--- src/rtl/seq_pkg.sv ---
// rtl/seq_pkg.sv - shared state encodings and decoder constants for the multi-cycle sequencer
package seq_pkg;

    typedef enum logic [2:0] {
        S_IDLE   = 3'd0,
        S_FETCH  = 3'd1,
        S_DECODE = 3'd2,
        S_EXEC   = 3'd3,
        S_MEM    = 3'd4,
        S_WB     = 3'd5,
        S_HALT   = 3'd6,
        S_TRAP   = 3'd7
    } seq_state_e;

    localparam logic [1:0] WB_LSU = 2'b01;

    // Branches also select the LSU path, so only loads that write rd count.
    function automatic logic is_mem_op(input logic mem_wren, input logic rd_wren,
                                       input logic [1:0] wb_sel);
        return mem_wren | ((wb_sel == WB_LSU) & rd_wren);
    endfunction

endpackage

--- src/rtl/seq_wdt.sv ---
// rtl/seq_wdt.sv - consecutive unacknowledged memory request cycle counter
module seq_wdt #(
    parameter int MEM_TIMEOUT = 16
) (
    input  logic i_clk,
    input  logic i_rst_n,
    input  logic i_clr,
    input  logic i_cnt,
    output logic o_expire
);

    localparam int W = $clog2(MEM_TIMEOUT + 1);
    localparam logic [W-1:0] LAST = W'(MEM_TIMEOUT - 1);

    logic [W-1:0] r_cnt;

    always_ff @(posedge i_clk or negedge i_rst_n) begin
        if (!i_rst_n) begin
            r_cnt <= '0;
        end else if (i_clr) begin
            r_cnt <= '0;
        end else if (i_cnt) begin
            r_cnt <= r_cnt + W'(1);
        end
    end

    assign o_expire = i_cnt && (r_cnt == LAST);

endmodule

--- src/rtl/multicycle_seq.sv ---
// rtl/multicycle_seq.sv - FETCH/DECODE/EXEC/MEM/WB sequencer sharing one memory port
module multicycle_seq
    import seq_pkg::*;
#(
    parameter int MEM_TIMEOUT = 16,
    parameter int CNT_W       = 32
) (
    input  logic             i_clk,
    input  logic             i_rst_n,
    input  logic             i_halt,
    input  logic             i_imem_ack,
    input  logic             i_dmem_ack,
    input  logic             i_insn_vld,
    input  logic             i_rd_wren,
    input  logic             i_mem_wren,
    input  logic [1:0]       i_wb_sel,
    output logic             o_imem_req,
    output logic             o_ir_en,
    output logic             o_dmem_req,
    output logic             o_dmem_we,
    output logic             o_rd_wren,
    output logic             o_pc_en,
    output logic [2:0]       o_state,
    output logic [CNT_W-1:0] o_instret,
    output logic             o_illegal,
    output logic             o_timeout
);

    seq_state_e       r_state;
    logic [CNT_W-1:0] r_instret;
    logic             r_illegal;
    logic             r_timeout;

    logic w_in_fetch;
    logic w_in_mem;
    logic w_in_wb;
    logic w_wdt_cnt;
    logic w_wdt_clr;
    logic w_expire;

    assign w_in_fetch = (r_state == S_FETCH);
    assign w_in_mem   = (r_state == S_MEM);
    assign w_in_wb    = (r_state == S_WB);

    // Counter is held clear outside the request states, so every entry starts at zero.
    assign w_wdt_clr = !(w_in_fetch || w_in_mem);
    assign w_wdt_cnt = (w_in_fetch && !i_imem_ack) || (w_in_mem && !i_dmem_ack);

    seq_wdt #(
        .MEM_TIMEOUT(MEM_TIMEOUT)
    ) u_wdt (
        .i_clk   (i_clk),
        .i_rst_n (i_rst_n),
        .i_clr   (w_wdt_clr),
        .i_cnt   (w_wdt_cnt),
        .o_expire(w_expire)
    );

    always_ff @(posedge i_clk or negedge i_rst_n) begin
        if (!i_rst_n) begin
            r_state   <= S_IDLE;
            r_instret <= '0;
            r_illegal <= 1'b0;
            r_timeout <= 1'b0;
        end else begin
            case (r_state)
                S_IDLE: begin
                    r_state <= S_FETCH;
                end
                S_FETCH: begin
                    if (i_imem_ack) begin
                        r_state <= S_DECODE;
                    end else if (w_expire) begin
                        r_state   <= S_TRAP;
                        r_timeout <= 1'b1;
                    end
                end
                S_DECODE: begin
                    if (!i_insn_vld) begin
                        r_state   <= S_TRAP;
                        r_illegal <= 1'b1;
                    end else begin
                        r_state <= S_EXEC;
                    end
                end
                S_EXEC: begin
                    r_state <= is_mem_op(i_mem_wren, i_rd_wren, i_wb_sel) ? S_MEM : S_WB;
                end
                S_MEM: begin
                    if (i_dmem_ack) begin
                        r_state <= S_WB;
                    end else if (w_expire) begin
                        r_state   <= S_TRAP;
                        r_timeout <= 1'b1;
                    end
                end
                S_WB: begin
                    r_instret <= r_instret + CNT_W'(1);
                    r_state   <= i_halt ? S_HALT : S_FETCH;
                end
                S_HALT: begin
                    if (!i_halt) begin
                        r_state <= S_FETCH;
                    end
                end
                S_TRAP: begin
                    r_state <= S_TRAP;
                end
                default: begin
                    r_state <= S_TRAP;
                end
            endcase
        end
    end

    assign o_imem_req = w_in_fetch;
    assign o_ir_en    = w_in_fetch && i_imem_ack;
    assign o_dmem_req = w_in_mem;
    assign o_dmem_we  = w_in_mem && i_mem_wren;
    assign o_rd_wren  = w_in_wb && i_rd_wren;
    assign o_pc_en    = w_in_wb;
    assign o_state    = r_state;
    assign o_instret  = r_instret;
    assign o_illegal  = r_illegal;
    assign o_timeout  = r_timeout;

endmodule

--- config.mk ---
export PLATFORM = asap7
export DESIGN_NAME = multicycle_seq
export DESIGN_NICKNAME = d
export VERILOG_FILES = /design/src/rtl/seq_pkg.sv /design/src/rtl/seq_wdt.sv /design/src/rtl/multicycle_seq.sv
export SDC_FILE = /design/constraint.sdc
export NUM_CORES = 1
export LEC_CHECK = 0
export BUFFER_PORTS_ARGS = -buffer_cell BUFx2_ASAP7_75t_R
export CAP_MARGIN = 15
export CORE_UTILIZATION = 55
export CORNER = TC
export CTS_BUF_LIST = BUFx4_ASAP7_75t_R BUFx8_ASAP7_75t_R BUFx16f_ASAP7_75t_R
export CTS_CLUSTER_DIAMETER = 25
export CTS_CLUSTER_SIZE = 24
export DETAILED_ROUTE_END_ITERATION = 8
export PLACE_DENSITY = 0.86
export SYNTH_ARGS = -nofsm -noshare
export SYNTH_HDL_FRONTEND = slang
export SYNTH_SLANG_ARGS = --single-unit
--- constraint.sdc ---
# times in ps, capacitances in fF
create_clock -name i_clk -period 480 [get_ports i_clk]
set_input_delay 48 -clock i_clk [delete_from_list [all_inputs] [get_ports i_clk]]
set_output_delay 48 -clock i_clk [all_outputs]
set_load 10 [all_outputs]
--- asap7_excerpts/config.mk ---
# Some lines of asap7/config.mk
# A value set with ?= is a default, which the design's own settings replace.
export DONT_USE_CELLS          = *x1p*_ASAP7* *xp*_ASAP7*
export DONT_USE_CELLS          += SDF* ICG*
export IO_PLACER_H             ?= M4
export IO_PLACER_V             ?= M5
export PLACE_DENSITY ?= 0.60
export MIN_ROUTING_LAYER       ?= M2
export MIN_CLK_ROUTING_LAYER   ?= M4
export MAX_ROUTING_LAYER       ?= M7
--- asap7_excerpts/tech.lef ---
# Some lines of asap7/lef/asap7_tech_1x_201209.lef
LAYER M2
  TYPE ROUTING ;
  DIRECTION HORIZONTAL ;
  WIDTH 0.018 ;
  PITCH 0.045 0.036 ;
END M2
LAYER M3
  TYPE ROUTING ;
  DIRECTION VERTICAL ;
  PITCH 0.036 ;
  WIDTH 0.018 ;
END M3
LAYER M4
  TYPE ROUTING ;
  DIRECTION HORIZONTAL ;
  PITCH 0.048 ;
  WIDTH 0.024 ;
END M4
LAYER M5
  TYPE ROUTING ;
  DIRECTION VERTICAL ;
  PITCH 0.048 ;
  WIDTH 0.024 ;
END M5
LAYER M6
  TYPE ROUTING ;
  DIRECTION HORIZONTAL ;
  PITCH 0.064 ;
  WIDTH 0.032 ;
END M6
LAYER M7
  TYPE ROUTING ;
  DIRECTION VERTICAL ;
  PITCH 0.064 ;
  WIDTH 0.032 ;
  TYPE ROUTING ;
  DIRECTION VERTICAL ;
END M7
# Some lines of asap7/lef/asap7sc7p5t_28_R_1x_220121a.lef
SITE asap7sc7p5t
  CLASS CORE ;
  SIZE 0.054 BY 0.270 ;
END asap7sc7p5t
--- asap7_excerpts/setRC.tcl ---
# Some lines of asap7/setRC.tcl
# kohm/um and fF/um, for estimates until the routed wires are extracted.
set_layer_rc -layer M2 -resistance 4.62311E-02 -capacitance 1.84542E-01
set_layer_rc -layer M3 -resistance 3.63251E-02 -capacitance 1.53955E-01
set_layer_rc -layer M4 -resistance 2.03083E-02 -capacitance 1.89434E-01
set_layer_rc -layer M5 -resistance 1.93005E-02 -capacitance 1.71593E-01
set_layer_rc -layer M6 -resistance 1.18619E-02 -capacitance 1.76146E-01
set_layer_rc -layer M7 -resistance 1.25311E-02 -capacitance 1.47030E-01
set_wire_rc -signal -resistance 3.23151E-02 -capacitance 1.73323E-01
set_wire_rc -clock -resistance 5.13971E-02 -capacitance 1.44549E-01
--- asap7_excerpts/cells.lib ---
/* Parts of the Liberty data used for synthesis and timing (excerpt, values as in the source).
   Cells: for some kinds of gate, the type with the most instances after synthesis (run 1). It also
   covers part of the worst setup path after synthesis (run 1). Delay tables are given for some arcs
   of that path, cut to the rows and columns near its slews and loads. All files have the units and
   conditions of the first. Other cells, attributes and tables are omitted. */
/* asap7/lib/NLDM/asap7sc7p5t_INVBUF_RVT_TT_nldm_220122.lib.gz */
library (asap7sc7p5t_INVBUF_RVT_TT_nldm_211120) {
  delay_model : table_lookup;
  capacitive_load_unit (1,ff);
  leakage_power_unit : "1pW";
  time_unit : "1ps";
  voltage_unit : "1V";
  input_threshold_pct_fall : 50;
  input_threshold_pct_rise : 50;
  nom_temperature : 25;
  nom_voltage : 0.7;
  output_threshold_pct_fall : 50;
  output_threshold_pct_rise : 50;
  slew_lower_threshold_pct_fall : 10;
  slew_lower_threshold_pct_rise : 10;
  slew_upper_threshold_pct_fall : 90;
  slew_upper_threshold_pct_rise : 90;
  operating_conditions (PVT_0P7V_25C) {
    process : 1;
    temperature : 25;
    voltage : 0.7;
  }
  lu_table_template (delay_template_7x7_x1) {
    variable_1 : input_net_transition;
    variable_2 : total_output_net_capacitance;
  }
  cell (BUFx2_ASAP7_75t_R) {
    area : 0.0729;
    pin (Y) {
      direction : output;
      function : "A";
      timing () {
        related_pin : "A";
        timing_sense : positive_unate;
        timing_type : combinational;
        cell_rise (delay_template_7x7_x1) {
          index_1 ("10, 20");
          index_2 ("11.52, 23.04");
          values ( \
            "39.8884, 62.7182", \
            "43.0399, 65.9169" \
          );
        }
        cell_fall (delay_template_7x7_x1) {
          index_1 ("20, 40");
          index_2 ("5.76, 11.52");
          values ( \
            "32.0155, 41.7962", \
            "38.7057, 48.4234" \
          );
        }
      }
    }
    pin (A) {
      direction : input;
      capacitance : 0.534279;
    }
  }
  cell (INVx1_ASAP7_75t_R) {
    area : 0.04374;
    leakage_power () {
      value : 51.1588;
    }
    pin (Y) {
      direction : output;
      function : "!A";
      timing () {
        related_pin : "A";
        timing_sense : negative_unate;
        timing_type : combinational;
        cell_rise (delay_template_7x7_x1) {
          index_1 ("10, 20, 40");
          index_2 ("5.76, 11.52, 23.04");
          values ( \
            "28.738, 51.4415, 96.774", \
            "32.4575, 55.0418, 100.506", \
            "39.9619, 62.513, 107.798" \
          );
        }
      }
    }
    pin (A) {
      direction : input;
      capacitance : 0.619928;
    }
  }
}
/* asap7/lib/NLDM/asap7sc7p5t_SEQ_RVT_TT_nldm_220123.lib */
library (asap7sc7p5t_SEQ_RVT_TT_nldm_220123) {
  lu_table_template (delay_template_7x7) {
    variable_1 : input_net_transition;
    variable_2 : total_output_net_capacitance;
  }
  cell (DFFASRHQNx1_ASAP7_75t_R) {
    area : 0.37908;
    leakage_power () {
      value : 288.555;
    }
    pin (QN) {
      direction : output;
      function : "IQN";
      timing () {
        related_pin : "CLK";
        timing_sense : non_unate;
        timing_type : rising_edge;
        cell_fall (delay_template_7x7) {
          index_1 ("5, 10");
          index_2 ("0.72, 1.44");
          values ( \
            "52.3163, 58.133", \
            "54.0278, 59.8579" \
          );
        }
      }
    }
    pin (CLK) {
      direction : input;
      capacitance : 0.462899;
    }
    pin (D) {
      direction : input;
      capacitance : 0.561679;
    }
    pin (RESETN) {
      direction : input;
      capacitance : 0.73979;
    }
    pin (SETN) {
      direction : input;
      capacitance : 1.07945;
    }
    ff (IQN,IQNN) {
      clear : "!SETN";
      clocked_on : "CLK";
      next_state : "!D";
      preset : "!RESETN";
    }
  }
}
/* asap7/lib/NLDM/asap7sc7p5t_SIMPLE_RVT_TT_nldm_211120.lib.gz */
library (asap7sc7p5t_SIMPLE_RVT_TT_nldm_211120) {
  lu_table_template (delay_template_7x7_x1) {
    variable_1 : input_net_transition;
    variable_2 : total_output_net_capacitance;
  }
  cell (AND2x2_ASAP7_75t_R) {
    area : 0.08748;
    pin (Y) {
      direction : output;
      function : "(A * B)";
      timing () {
        related_pin : "B";
        timing_sense : positive_unate;
        timing_type : combinational;
        cell_rise (delay_template_7x7_x1) {
          index_1 ("20, 40, 80");
          index_2 ("5.76, 11.52");
          values ( \
            "33.958, 45.7099", \
            "39.2134, 50.9233", \
            "46.0417, 57.8838" \
          );
        }
      }
    }
    pin (A) {
      direction : input;
      capacitance : 0.483326;
    }
    pin (B) {
      direction : input;
      capacitance : 0.526322;
    }
  }
  cell (AND3x1_ASAP7_75t_R) {
    area : 0.08748;
    pin (Y) {
      direction : output;
      function : "(A * B * C)";
      timing () {
        related_pin : "A";
        timing_sense : positive_unate;
        timing_type : combinational;
        cell_rise (delay_template_7x7_x1) {
          index_1 ("40, 80, 160");
          index_2 ("0.72, 1.44");
          values ( \
            "30.938, 34.7693", \
            "37.527, 41.366", \
            "46.8281, 50.8046" \
          );
        }
      }
    }
    pin (A) {
      direction : input;
      capacitance : 0.589755;
    }
    pin (B) {
      direction : input;
      capacitance : 0.553015;
    }
    pin (C) {
      direction : input;
      capacitance : 0.55229;
    }
  }
  cell (OR3x1_ASAP7_75t_R) {
    area : 0.08748;
    leakage_power () {
      value : 98.7865;
    }
    pin (Y) {
      direction : output;
      function : "(A) + (B) + (C)";
    }
    pin (A) {
      direction : input;
      capacitance : 0.591509;
    }
    pin (B) {
      direction : input;
      capacitance : 0.553062;
    }
    pin (C) {
      direction : input;
      capacitance : 0.553348;
    }
  }
  cell (XNOR2x2_ASAP7_75t_R) {
    area : 0.16038;
    leakage_power () {
      value : 236.537;
    }
    pin (Y) {
      direction : output;
      function : "(A * B) + (!A * !B)";
    }
    pin (A) {
      direction : input;
      capacitance : 0.972655;
    }
    pin (B) {
      direction : input;
      capacitance : 0.940348;
    }
  }
}
* Word level (Yosys, flattened, before mapping)
Cells that the tools add are included.
Word-level totals: memories kept 0, output and inout port bits 43, bits in latches 0, input bits 10, logic and storage cells 51, flip-flop bits (word level) 42, memory bits (writable) 0, bits in read-only memories 0
Operators by class: shifts and indexed selects 0, bitwise gates (word level) 3, $lt $le $gt $ge 0, div/mod/pow operators 0, multiply operators 0, equality and inequality tests 13, add/subtract/negate cells 2, reductions and logical operators 14, mux-type cells 14
Operators by type and width (count):
- $add 32x1->32 const B | 1
- $pmux 3 s8 | 1
- $mux 3 | 6
- $eq 3x3->1 const B | 4
- $mux 5 | 2
- $eq 3x2->1 const B | 2
- $logic_and 1x1->1 | 6
- $ne 2x2->1 const B | 3
- $add 5x1->5 const B | 1
- $eq 5x4->1 const B | 1
- $mux 1 | 4
- $eq 3x1->1 const B | 1
- $logic_not 3->1 | 1
- $reduce_and 3->1 | 1
- $eq 2x1->1 const B | 1
- $logic_not 1->1 | 2
- $logic_or 1x1->1 | 2
- $ne 2x1->1 const B | 1
- $pmux 1 s2 | 1
- $reduce_and 2->1 | 1
- $reduce_bool 2->1 | 1
- $and 1x1->1 | 1
- $not 1->1 | 1
- $or 1x1->1 | 1

* Logic depth before layout (Yosys ltp)
Gate-level depths: netlist (run 1).
depth in word-level cells 7, mapped depth 7, mapped depth without buffers 5

* By module
Synthesis (run 1) repeated with hierarchy kept, for this count alone.
Unflattened totals: cell total of the unflattened synthesis 231, area, all modules 34.088 um^2
Modules (own cells, without submodules):
- multicycle_seq | area an instance 30.560 um^2, sequential area each 14.026 um^2, times used 1, cells each 208
- seq_wdt | area an instance 3.528 um^2, sequential area each 1.895 um^2, times used 1, cells each 23

* Worst setup path after synthesis (run 1)
No wires, ideal clock.
path kind register -> output, start point reg r_state[0], in the netlist o_state[0], end point out o_ir_en, arrival time 281.8 ps, stages on the path, launching flop included 6, data required time 432.0 ps, setup slack 150.2 ps, buffers on the path 2, cell sequence DFFASRHQNx1 BUFx2 INVx1 AND3x1 BUFx2 AND2x2
Between the ends: longest elaborated chain between the ends 2
RTL lines:
- start: declaration | RTL line multicycle_seq.sv:29 | seq_state_e r_state;
- start signal: assignment | RTL line multicycle_seq.sv:87 | r_state <= is_mem_op(i_mem_wren, i_rd_wren, i_wb_sel) ? S_MEM : S_WB;
- start signal: assignment | RTL line multicycle_seq.sv:99 | r_state <= i_halt ? S_HALT : S_FETCH;
- $eq 3x1->1 | RTL line multicycle_seq.sv:41 | assign w_in_fetch = (r_state == S_FETCH);
- via o_imem_req | RTL line multicycle_seq.sv:17 | output logic o_imem_req,
- $logic_and 1x1->1 | RTL line multicycle_seq.sv:117 | assign o_ir_en = w_in_fetch && i_imem_ack;
- end: declaration | RTL line multicycle_seq.sv:18 | output logic o_ir_en,
The timed path passes the listed nets, and every way through them passes these cells.

* Worst setup path after layout (run 1)
start point reg r_state[1], in the netlist o_state[1], end point out o_rd_wren
Between the ends: longest elaborated chain between the ends 2
RTL lines:
- $eq 3x3->1 | RTL line multicycle_seq.sv:43 | assign w_in_wb = (r_state == S_WB);
- $logic_and 1x1->1 | RTL line multicycle_seq.sv:120 | assign o_rd_wren = w_in_wb && i_rd_wren;
- end: declaration | RTL line multicycle_seq.sv:21 | output logic o_rd_wren,
No other way between the ends.

* Use of the excerpt's cells after synthesis (run 1)
Cells by type:
- INVx1 | count 44, total area 1.925 um^2
- DFFASRHQNx1 | count 42, total area 15.921 um^2
- XNOR2x2 | count 28, total area 4.491 um^2
- OR3x1 | count 26, total area 2.274 um^2
- AND2x2 | count 8, total area 0.700 um^2
- AND3x1 | count 8, total area 0.700 um^2
- BUFx2 | count 5, total area 0.364 um^2
- types not in the excerpt (18) | count 65, total area 6.780 um^2
- all cells | count 226, total area 33.155 um^2

* Slew, load and delay along the worst setup path after synthesis (run 1)
No wires, ideal clock.
Launch: path kind register -> output, clock arrival at the launching flip-flop 0.0 ps
Arcs:
- DFFASRHQNx1 | timing arc CLK->QN, edge in and out rise->fall, input slew 0.0 ps, load 1.05 fF, cell delay 53.3 ps
- BUFx2 | timing arc A->Y, edge in and out fall->fall, input slew 24.2 ps, load 6.45 fF, cell delay 34.6 ps
- INVx1 | timing arc A->Y, edge in and out fall->rise, input slew 26.1 ps, load 12.75 fF, cell delay 62.1 ps
- AND3x1 | timing arc A->Y, edge in and out rise->rise, input slew 113.4 ps, load 0.53 fF, cell delay 40.4 ps
- BUFx2 | timing arc A->Y, edge in and out rise->rise, input slew 13.7 ps, load 11.57 fF, cell delay 41.2 ps
- AND2x2 | timing arc B->Y, edge in and out rise->rise, input slew 54.0 ps, load 10.00 fF, cell delay 50.3 ps
End of the path: arrival time 281.8 ps, data required time 432.0 ps, setup slack 150.2 ps

==> flow_summary.yaml, run 1 <==
timing:
  fin_skew_ps: 3.989
  fmax_mhz: 2708
  worst_pin_slew_ps: 187.5
  finalSetupViolCount: 0
  setup_tns_ps: 0
  slew_headroom_pct: 41.41
  period_minus_slack_ps: 369.3
  rsz0062_at_grt: "no"
  hold_viol: 0
  slew_violations: 0
  post-route-period-util_pct: 76.95
floorplan:
  start_util_pct: 56.79
  rows: 28
  fp.dieW_um: 9.764
  dieArea_sq_um: 95.34
  die_y_um: 9.764
  core_sq_um: 58.38
  boundaryPins: 53
detailed_routing:
  m3_length_um: 286
  vias: 2300
  wire_per_inst_um: 1.535
  drt_iter0_drc: 60
  totalWireLength_um: 577
  route.detailed.drc: 0
  via_per_inst: 6.117
  ant_nets: 0
  drt-m2-wl_um: 213
  drtPass1Iterations: 3
  routed-wl-m4_um: 47
place:
  gp_congestion: 0.5279
  io_buffers: 52
  dp_hpwl_um: 453.7
cts:
  cts_tree: "done"
  path_clk_slew_ps: 26
  hold_buffers: 0
  clk_latency_ps: 57
  cts_made_buffers: 5
  cts_sinks: 42
  postCtsResizedCells: 0
  cts-htree-levels: 2
  cts-root-buf: "BUFx4"
  postCtsSetupBuffers: 0
  ctsLongestPathBuffers: 2
min_path:
  hold_start: "i_dmem_ack"
  min_to: "o_state[0]"
  hp-class: "input pin to register"
  min_path_cells: 3
yosys:
  syn_inst: 226
  ys_warn_count: 1
  synth-seq-cells: 42
  synth_most_common_cell: "INVx1"
  synth_area_leaders: "DFFASRHQNx1 (48%), XNOR2x2 (14%), OR3x1 (6.9%)"
  synth_top_area_share_pct: 48.02
  yosysTopAreaCell: "DFFASRHQNx1"
  ys_top_cells_by_count: "INVx1 (44), DFFASRHQNx1 (42), XNOR2x2 (28)"
  syn_avg_cell_area_sq_um: 0.1467
  synth.distinct_cells: 25
  synthArstFlopShare_pct: 100.0
  ys_seq_area_share_pct: 48.02
  synth.cell_area_sq_um: 33.16
  synth_ff_type: "DFFASRHQNx1"
final_layout:
  diodes: 0
  drive_above_1_share_pct: 34.38
  multi_input_area_sq_um: 14.65
  fillCellCount: 286
  area.sequential_sq_um: 15.92
  fin_nets: 329
  syn_to_final_growth_pct: 22.65
setup_path:
  cp.arrival_ps: 321
  r2r_setup_slack_ps: 159
  r2r_start: "o_instret[4]"
  required_ps: 432
  crit_path_max_fanout: 9
  cp-end-kind: "primary output"
  critical_path_class: "register to primary output"
  r2r_cells: 5
  critPathLaunchType: "register"
  rr_endpoint: "o_instret[26]"
global_routing:
  overflow: 0
  grt_pass1_wl_um: 953
  grt_max_degree: 43
  grt_pass1_vias: 2134
  grtUsageTotal_pct: 7.611
power_and_ir_drop:
  p_per_area_nw_per_um2: 7595
  p_leak_uw: 0.03044
  ir_worst_vdd_mv: 2.468
  power_uw: 308.8
run:
  max_cap_violations: 0
outcome:
  status: "finished, final reports clean"
==> flip-flops by register name (all words and copies together) (netlist names) <==
signal and cells:
u_wdt.r_cnt 5, o_timeout 1, o_illegal 1, o_state 3, o_instret 32
==> worst max-delay path, stage by stage, from the launching register on <==
cell and delay, ps:
DFFASRHQNx1 89, INVx3 26, OR3x1 58, INVx1 28, AND2x2 25, BUFx2 36
==> metal layers <==
layer	global-route usage (%)	vias up	part of all wire, %
M1	-	880	-
M2	17.33	1242	37
M3	14.53	144	50
M4	2.151	34	8.1
M5	3.474	0	5.0
M6	0	0	0
M7	0	-	0
==> kinds of logic (layout without fill, tap and decap cells) <==
kind of cell	Yosys count	after routing	synth area share, %
other cells	1	42	0.1319
compound gates	20	20	6.420
flops	42	42	48.02
buf+inv	52	105	7.652
simple gates	80	80	22.65
xor+xnor	31	31	15.13
==> power by group <==
group          total, uW  leakage [uW]  switching (uW)  internal [uW]
clock               61.7      0.000989            34.3           27.4
combinational        147        0.0232             100           46.8
sequential          99.9       0.00626            17.9           82.0
total                309        0.0304             153            156
==> cell type report <==
cell class | instances | share of cell area (%)
flip-flops and latches | 42 | 39.15
multi-input cells | 131 | 36.03
repair buffers | 52 | 9.322
inverters | 45 | 4.912
tie cells | 42 | 4.518
well taps | 56 | 4.016
clock buffers | 6 | 1.685
clock inverters | 2 | 0.3586
==> worst max-delay path by stage <==
stage | from | to | slack, ps | cells past startpoint
6_report | o_state[1] | o_rd_wren | 111 | 5
5_1_grt | o_state[1] | o_rd_wren | 103 | 5
4_1_cts | o_state[1] | o_rd_wren | 113 | 5
3_5_place_dp | o_instret[4] | o_instret[26] | 159 | 5
3_3_place_gp | o_instret[4] | o_instret[26] | 161 | 5
2_1_floorplan | o_state[0] | o_ir_en | 150 | 5
==> layout by cell type (no fill, tap or decap) <==
master / instances
OR2x2: 5
NAND2x1: 3
AOI21x1: 4
OAI21x1: 3
INVx2: 1
OA21x2: 2
INVx4: 1
DFFASRHQNx1: 42
AND2x2: 8
AO221x1: 1
BUFx8: 1
AND4x1: 1
OR5x1: 5
OR4x1: 16
OR4x2: 4
XNOR2x2: 28
BUFx2: 52
BUFx4: 5
NOR2x1: 4
INVx3: 1
XNOR2x1: 3
INVx1: 44
OA211x2: 2
TIEHIx1: 42
AND3x1: 8
AO21x1: 7
AO32x1: 1
OR3x1: 26
==> stage by stage <==
step / instances / setup WS (ps) / util, % / hold WS [ps] / cell area (sq um)
6_report: 376 / 110.7 / 69.66 / 12.48 / 40.66
5_1_grt: 376 / 102.9 / 69.66 / 11.45 / 40.66
4_1_cts: 376 / 113.1 / 69.66 / 13.17 / 40.66
3_5_place_dp: 368 / 159.1 / 68.23 / 56.32 / 39.83
3_3_place_gp: 368 / 161.5 / 68.23 / 55.94 / 39.83
2_1_floorplan: 267 / 150.2 / - / 26.84 / 34.95
Note: power is estimated with default switching activity, not from simulation.
==> inputs of run 2 (changes only) <==
Settings changed: ABC_AREA set to 1, PLACE_DENSITY 0.86 to 0.84.
Clock period 480 ps to 354 ps, I/O delays scaled along.
==> flow_summary.yaml, run 2 <==
outcome:
  status: "finished, final reports clean"
global_routing:
  grt_max_degree: 43
  grt_pass1_wl_um: 1167
  overflow: 0
  grt_pass1_vias: 2725
  grtUsageTotal_pct: 7.946
yosys:
  ys_seq_area_share_pct: 38.10
  syn_avg_cell_area_sq_um: 0.1361
  synth_top_area_share_pct: 38.10
  synth_area_leaders: "DFFASRHQNx1 (38%), NOR2x1 (11%), NAND2x1 (7.7%)"
  synth_ff_type: "DFFASRHQNx1"
  syn_inst: 307
  ys_warn_count: 1
  synth.distinct_cells: 30
  synth_most_common_cell: "INVx1"
  synth-seq-cells: 42
  ys_top_cells_by_count: "INVx1 (57), NOR2x1 (51), DFFASRHQNx1 (42)"
  synthArstFlopShare_pct: 100.0
  synth.cell_area_sq_um: 41.79
  yosysTopAreaCell: "DFFASRHQNx1"
setup_path:
  r2r_cells: 7
  cp.arrival_ps: 300
  required_ps: 319
  cp_common_cell: "NAND2x1"
  critPathLaunchType: "register"
  critPathTopFamily: "buffers and inverters"
  critical_path_class: "register to primary output"
  rr_endpoint: "o_instret[7]"
  crit_path_max_fanout: 5
  cp_slowest_cell: "DFFASRHQNx1"
  r2r_setup_slack_ps: 54
  r2r_start: "o_state[1]"
  cpPeakStageDelay_ps: 83
  path_cells: "BUFx3, NOR2x2, NAND2x1, INVx2, NAND2x1, INVx1, BUFx2"
  cp-endpoint: "o_ir_en"
  crit_cells: 7
  startpoint: "o_state[0]"
  worst-path-buf-inv: 4
  cp-end-kind: "primary output"
detailed_routing:
  totalWireLength_um: 699
  wire_per_inst_um: 1.481
  via_per_inst: 5.801
  route.detailed.drc: 0
  drt_iter0_drc: 38
  vias: 2738
  ant_nets: 0
  drtPass1Iterations: 2
power_and_ir_drop:
  ir_worst_vdd_mv: 3.637
  p_per_area_nw_per_um2: 9841
  power_uw: 491.0
  p_leak_uw: 0.03447
cts:
  cts_tree: "done"
  postCtsSetupBuffers: 0
  cts-root-buf: "BUFx4"
  hold_buffers: 0
  cts-htree-levels: 2
  ctsLongestPathBuffers: 2
  postCtsResizedCells: 0
  path_clk_slew_ps: 23
  cts_made_buffers: 5
  cts_sinks: 42
  clk_latency_ps: 56
final_layout:
  fin_util_pct: 68.99
  fillCellCount: 398
  drive_above_1_share_pct: 29.02
  diodes: 0
  fin_nets: 420
  layout_common_cells: "INVx1 (57), BUFx2 (52), NOR2x1 (51)"
  syn_to_final_growth_pct: 19.40
  mostFrequentLayoutCell: "INVx1"
  largest_reg_flops: 32
timing:
  period_minus_slack_ps: 335.0
  worst_pin_slew_ps: 192.4
  slew_headroom_pct: 39.88
  setup_tns_ps: 0
  layout_setup_ws_ps: 18.95
  rsz0062_at_grt: "no"
  finalSetupViolCount: 0
  fmax_mhz: 2985
  slew_violations: 0
  post-route-period-util_pct: 94.65
  hold_viol: 0
  fin_skew_ps: 3.734
floorplan:
  dieArea_sq_um: 114.8
  fp.dieW_um: 10.72
  rows: 31
  core_sq_um: 72.32
  boundaryPins: 53
  start_util_pct: 57.78
  die_y_um: 10.72
place:
  io_buffers: 52
  pre_cts_ws_ps: 41.20
  gp_congestion: 0.5398
  dp_hpwl_um: 578.5
min_path:
  hp-class: "input pin to register"
  hold_start: "i_insn_vld"
run:
  max_cap_violations: 0
## run 2: cell types whose count changed in the layout (fill, tap and decap cells not counted), moves of 8 or more
cell	before	now
OR3x1	26	5
OR4x1	16	1
XNOR2x2	28	1
XOR2x2	0	18
NOR2x2	0	8
INVx1	44	57
NAND3x1	0	8
NOR3x1	0	11
NAND2x1	3	37
NOR2x1	4	51
AOI21x1	4	13
## run 2: layer usage
layer | part of all wire [%] | global-route usage [%] | wire (um)
M4 | 8.6 | 2.596 | 60
M5 | 4.1 | 2.701 | 29
M2 | 33 | 15.97 | 233
M7 | 0 | 0 | 0
M3 | 54 | 17.30 | 375
M6 | 0 | 0 | 0
## run 2: worst min-delay path by stage
stage / to / slack [ps] / depth (start not counted)
6_report: o_illegal / 3 / 3
4_1_cts: o_illegal / 2 / 3
3_3_place_gp: o_timeout / 55 / 1
5_1_grt: o_illegal / 3 / 3
3_5_place_dp: o_timeout / 55 / 1
2_1_floorplan: o_illegal / 14 / 0
## run 2: worst min-delay path: cells and delay by family
family,cells,cell delay [ps]
buffers and inverters,1,13
AND/OR/NAND/NOR,2,26
## run 2: power breakdown
part	total, uW	internal [uW]	switching, uW
clock	78.1	35.6	42.4
sequential	140	114	25.8
combinational	273	85.4	187
## run 2: kinds of logic after synthesis
group | synth area share, %
and+or+nand+nor | 36.36
AOI/OAI and AO/OA | 7.711
buffers and inverters | 8.758
DFF | 38.10
xor gates and xnor gates | 8.967
other | 0.1047
## run 2: through the flow
stage                     hold WS, ps  instances  instance area (sq um)
final                           3.111        472                  49.89
after detailed placement        55.31        460                  48.74
after global placement          55.29        460                  48.74
after CTS                       2.178        467                  49.46
after floorplan                 14.24        348                  43.58
after global routing            2.830        472                  49.89
## run 2: layout make-up
| type | count | area, sq um | share of cell area [%] |
|---|---|---|---|
| Tap cell | 62 | 1.808 | 3.624 |
| Inverter | 65 | 3.135 | 6.283 |
| Clock buffer | 7 | 0.7144 | 1.432 |
| Multi-Input combinational cell | 196 | 22.16 | 44.42 |
| Sequential cell | 42 | 15.92 | 31.91 |
| Timing Repair Buffer | 58 | 4.316 | 8.650 |
| Tie cell | 42 | 1.837 | 3.682 |
==> inputs of run 3 (changes only) <==
Settings changed: CORE_UTILIZATION 55 to 45, PLACE_DENSITY 0.84 to 0.72.
==> flow_summary.yaml, run 3 (same netlist as run 2, synthesis figures left out) <==
cts:
  clk_latency_ps: 57
  path_clk_slew_ps: 25
  postCtsResizedCells: 0
  ctsLongestPathBuffers: 2
  cts-root-buf: "BUFx4"
  cts_tree: "done"
  cts_made_buffers: 5
  cts-htree-levels: 2
  cts_sinks: 42
detailed_routing:
  drt_iter0_drc: 41
  drtPass1Iterations: 3
  route.detailed.drc: 0
  ant_nets: 0
  via_per_inst: 5.738
  vias: 2737
  wire_per_inst_um: 1.522
  totalWireLength_um: 726
run:
  max_cap_violations: 0
power_and_ir_drop:
  p_leak_uw: 0.03398
  power_uw: 489.8
  ir_worst_vdd_mv: 3.037
  p_per_area_nw_per_um2: 9819
global_routing:
  grt_pass1_wl_um: 1235
  overflow: 0
  grt_pass1_vias: 2676
  grt_max_degree: 43
  grtUsageTotal_pct: 6.918
setup_path:
  cp.arrival_ps: 307
  required_ps: 319
  critPathLaunchType: "register"
  cp-end-kind: "primary output"
  crit_path_max_fanout: 10
  critical_path_class: "register to primary output"
final_layout:
  syn_to_final_growth_pct: 19.37
  drive_above_1_share_pct: 28.50
  diodes: 0
  layout_common_cells: "INVx1 (57), BUFx2 (53), NOR2x1 (51)"
  fillCellCount: 516
  mostFrequentLayoutCell: "INVx1"
  largest_reg_flops: 32
  fin_util_pct: 55.22
  fin_nets: 416
min_path:
  hp-class: "input pin to register"
floorplan:
  dieArea_sq_um: 135.4
  boundaryPins: 53
  rows: 35
  die_y_um: 11.64
  start_util_pct: 46.26
  core_sq_um: 90.32
  fp.dieW_um: 11.64
timing:
  finalSetupViolCount: 0
  slew_headroom_pct: 40.42
  post-route-period-util_pct: 96.70
  period_minus_slack_ps: 342.3
  hold_viol: 0
  fmax_mhz: 2921
  slew_violations: 0
  rsz0062_at_grt: "no"
  layout_setup_ws_ps: 11.69
  setup_tns_ps: 0
  fin_skew_ps: 3.622
  whs_ps: 5.563
  worst_pin_slew_ps: 190.6
place:
  gp_congestion: 0.5531
  pre_cts_ws_ps: 49.25
  dp_hpwl_um: 593.8
  io_buffers: 52
outcome:
  status: "finished, final reports clean"
==> run 3: cell count changes in the layout (fill, tap and decap cells not counted) <==
cell / change
BUFx4: -2
BUFx8: +1
INVx3: +2
BUFx3: -5
BUFx2: +1
==> run 3: what timing repair did <==
| item | in CTS | in global routing |
|---|---|---|
| hold buffers | 1 | 0 |
| setup buffers | 0 | 0 |
| hold endpoints to repair | 1 | 0 |
==> run 3: critical path, stage by stage (launching register included) <==
cell and delay, ps:
DFFASRHQNx1 102, INVx8 18, NAND3x2 46, INVx5 22, AND2x2 25, BUFx2 34
==> run 3: stage by stage <==
step           area [sq um]  std cells
6_report              49.88        477
5_1_grt               49.88        477
4_1_cts               49.88        477
3_5_place_dp          48.97        468
3_3_place_gp          48.97        468
2_1_floorplan         43.58        348
==> run 3: final cells by class <==
| class | count | area (sq um) | area share, % |
|---|---|---|---|
| Clock buffer | 6 | 0.6853 | 1.374 |
| Sequential cell | 42 | 15.92 | 31.92 |
| Tie cell | 42 | 1.837 | 3.683 |
| Inverter | 65 | 3.135 | 6.285 |
| Tap cell | 70 | 2.041 | 4.092 |
| Timing Repair Buffer | 54 | 3.951 | 7.922 |
| Multi-Input combinational cell | 196 | 22.16 | 44.43 |
| Clock inverter | 2 | 0.1458 | 0.2923 |
==> run 3: path summary, 6_finish.rpt <==
kind                       slack, ps  startpoint  cells past startpoint            end
max in group asynchronous        304     i_rst_n                      1      o_timeout
max                               12  o_state[0]                      5      o_rd_wren
max reg2reg                       48  o_state[0]                      6  o_instret[29]
min reg2reg                       56   o_illegal                      1      o_illegal
min in group asynchronous         10     i_rst_n                      1  o_instret[14]
min                                6  i_imem_ack                      3     o_state[2]
==> run 3: power breakdown <==
group	internal, uW	leakage [uW]	total [uW]	switching (uW)
combinational	77.2	0.0267	260	183
sequential	114	0.00631	143	29.1
clock	37.4	0.000989	86.2	48.8
==> run 3: per-layer routing <==
| metal | global-route usage (%) | vias to the layer above | wire (um) | part of all wire [%] |
|---|---|---|---|---|
| M1 | - | 1070 | - | - |
| M2 | 15.98 | 1519 | 300 | 41 |
| M3 | 13.59 | 118 | 346 | 48 |
| M4 | 2.542 | 30 | 54 | 7.4 |
| M5 | 1.775 | 0 | 25 | 3.4 |
| M6 | 0 | 0 | 0 | 0 |
| M7 | 0 | - | 0 | 0 |
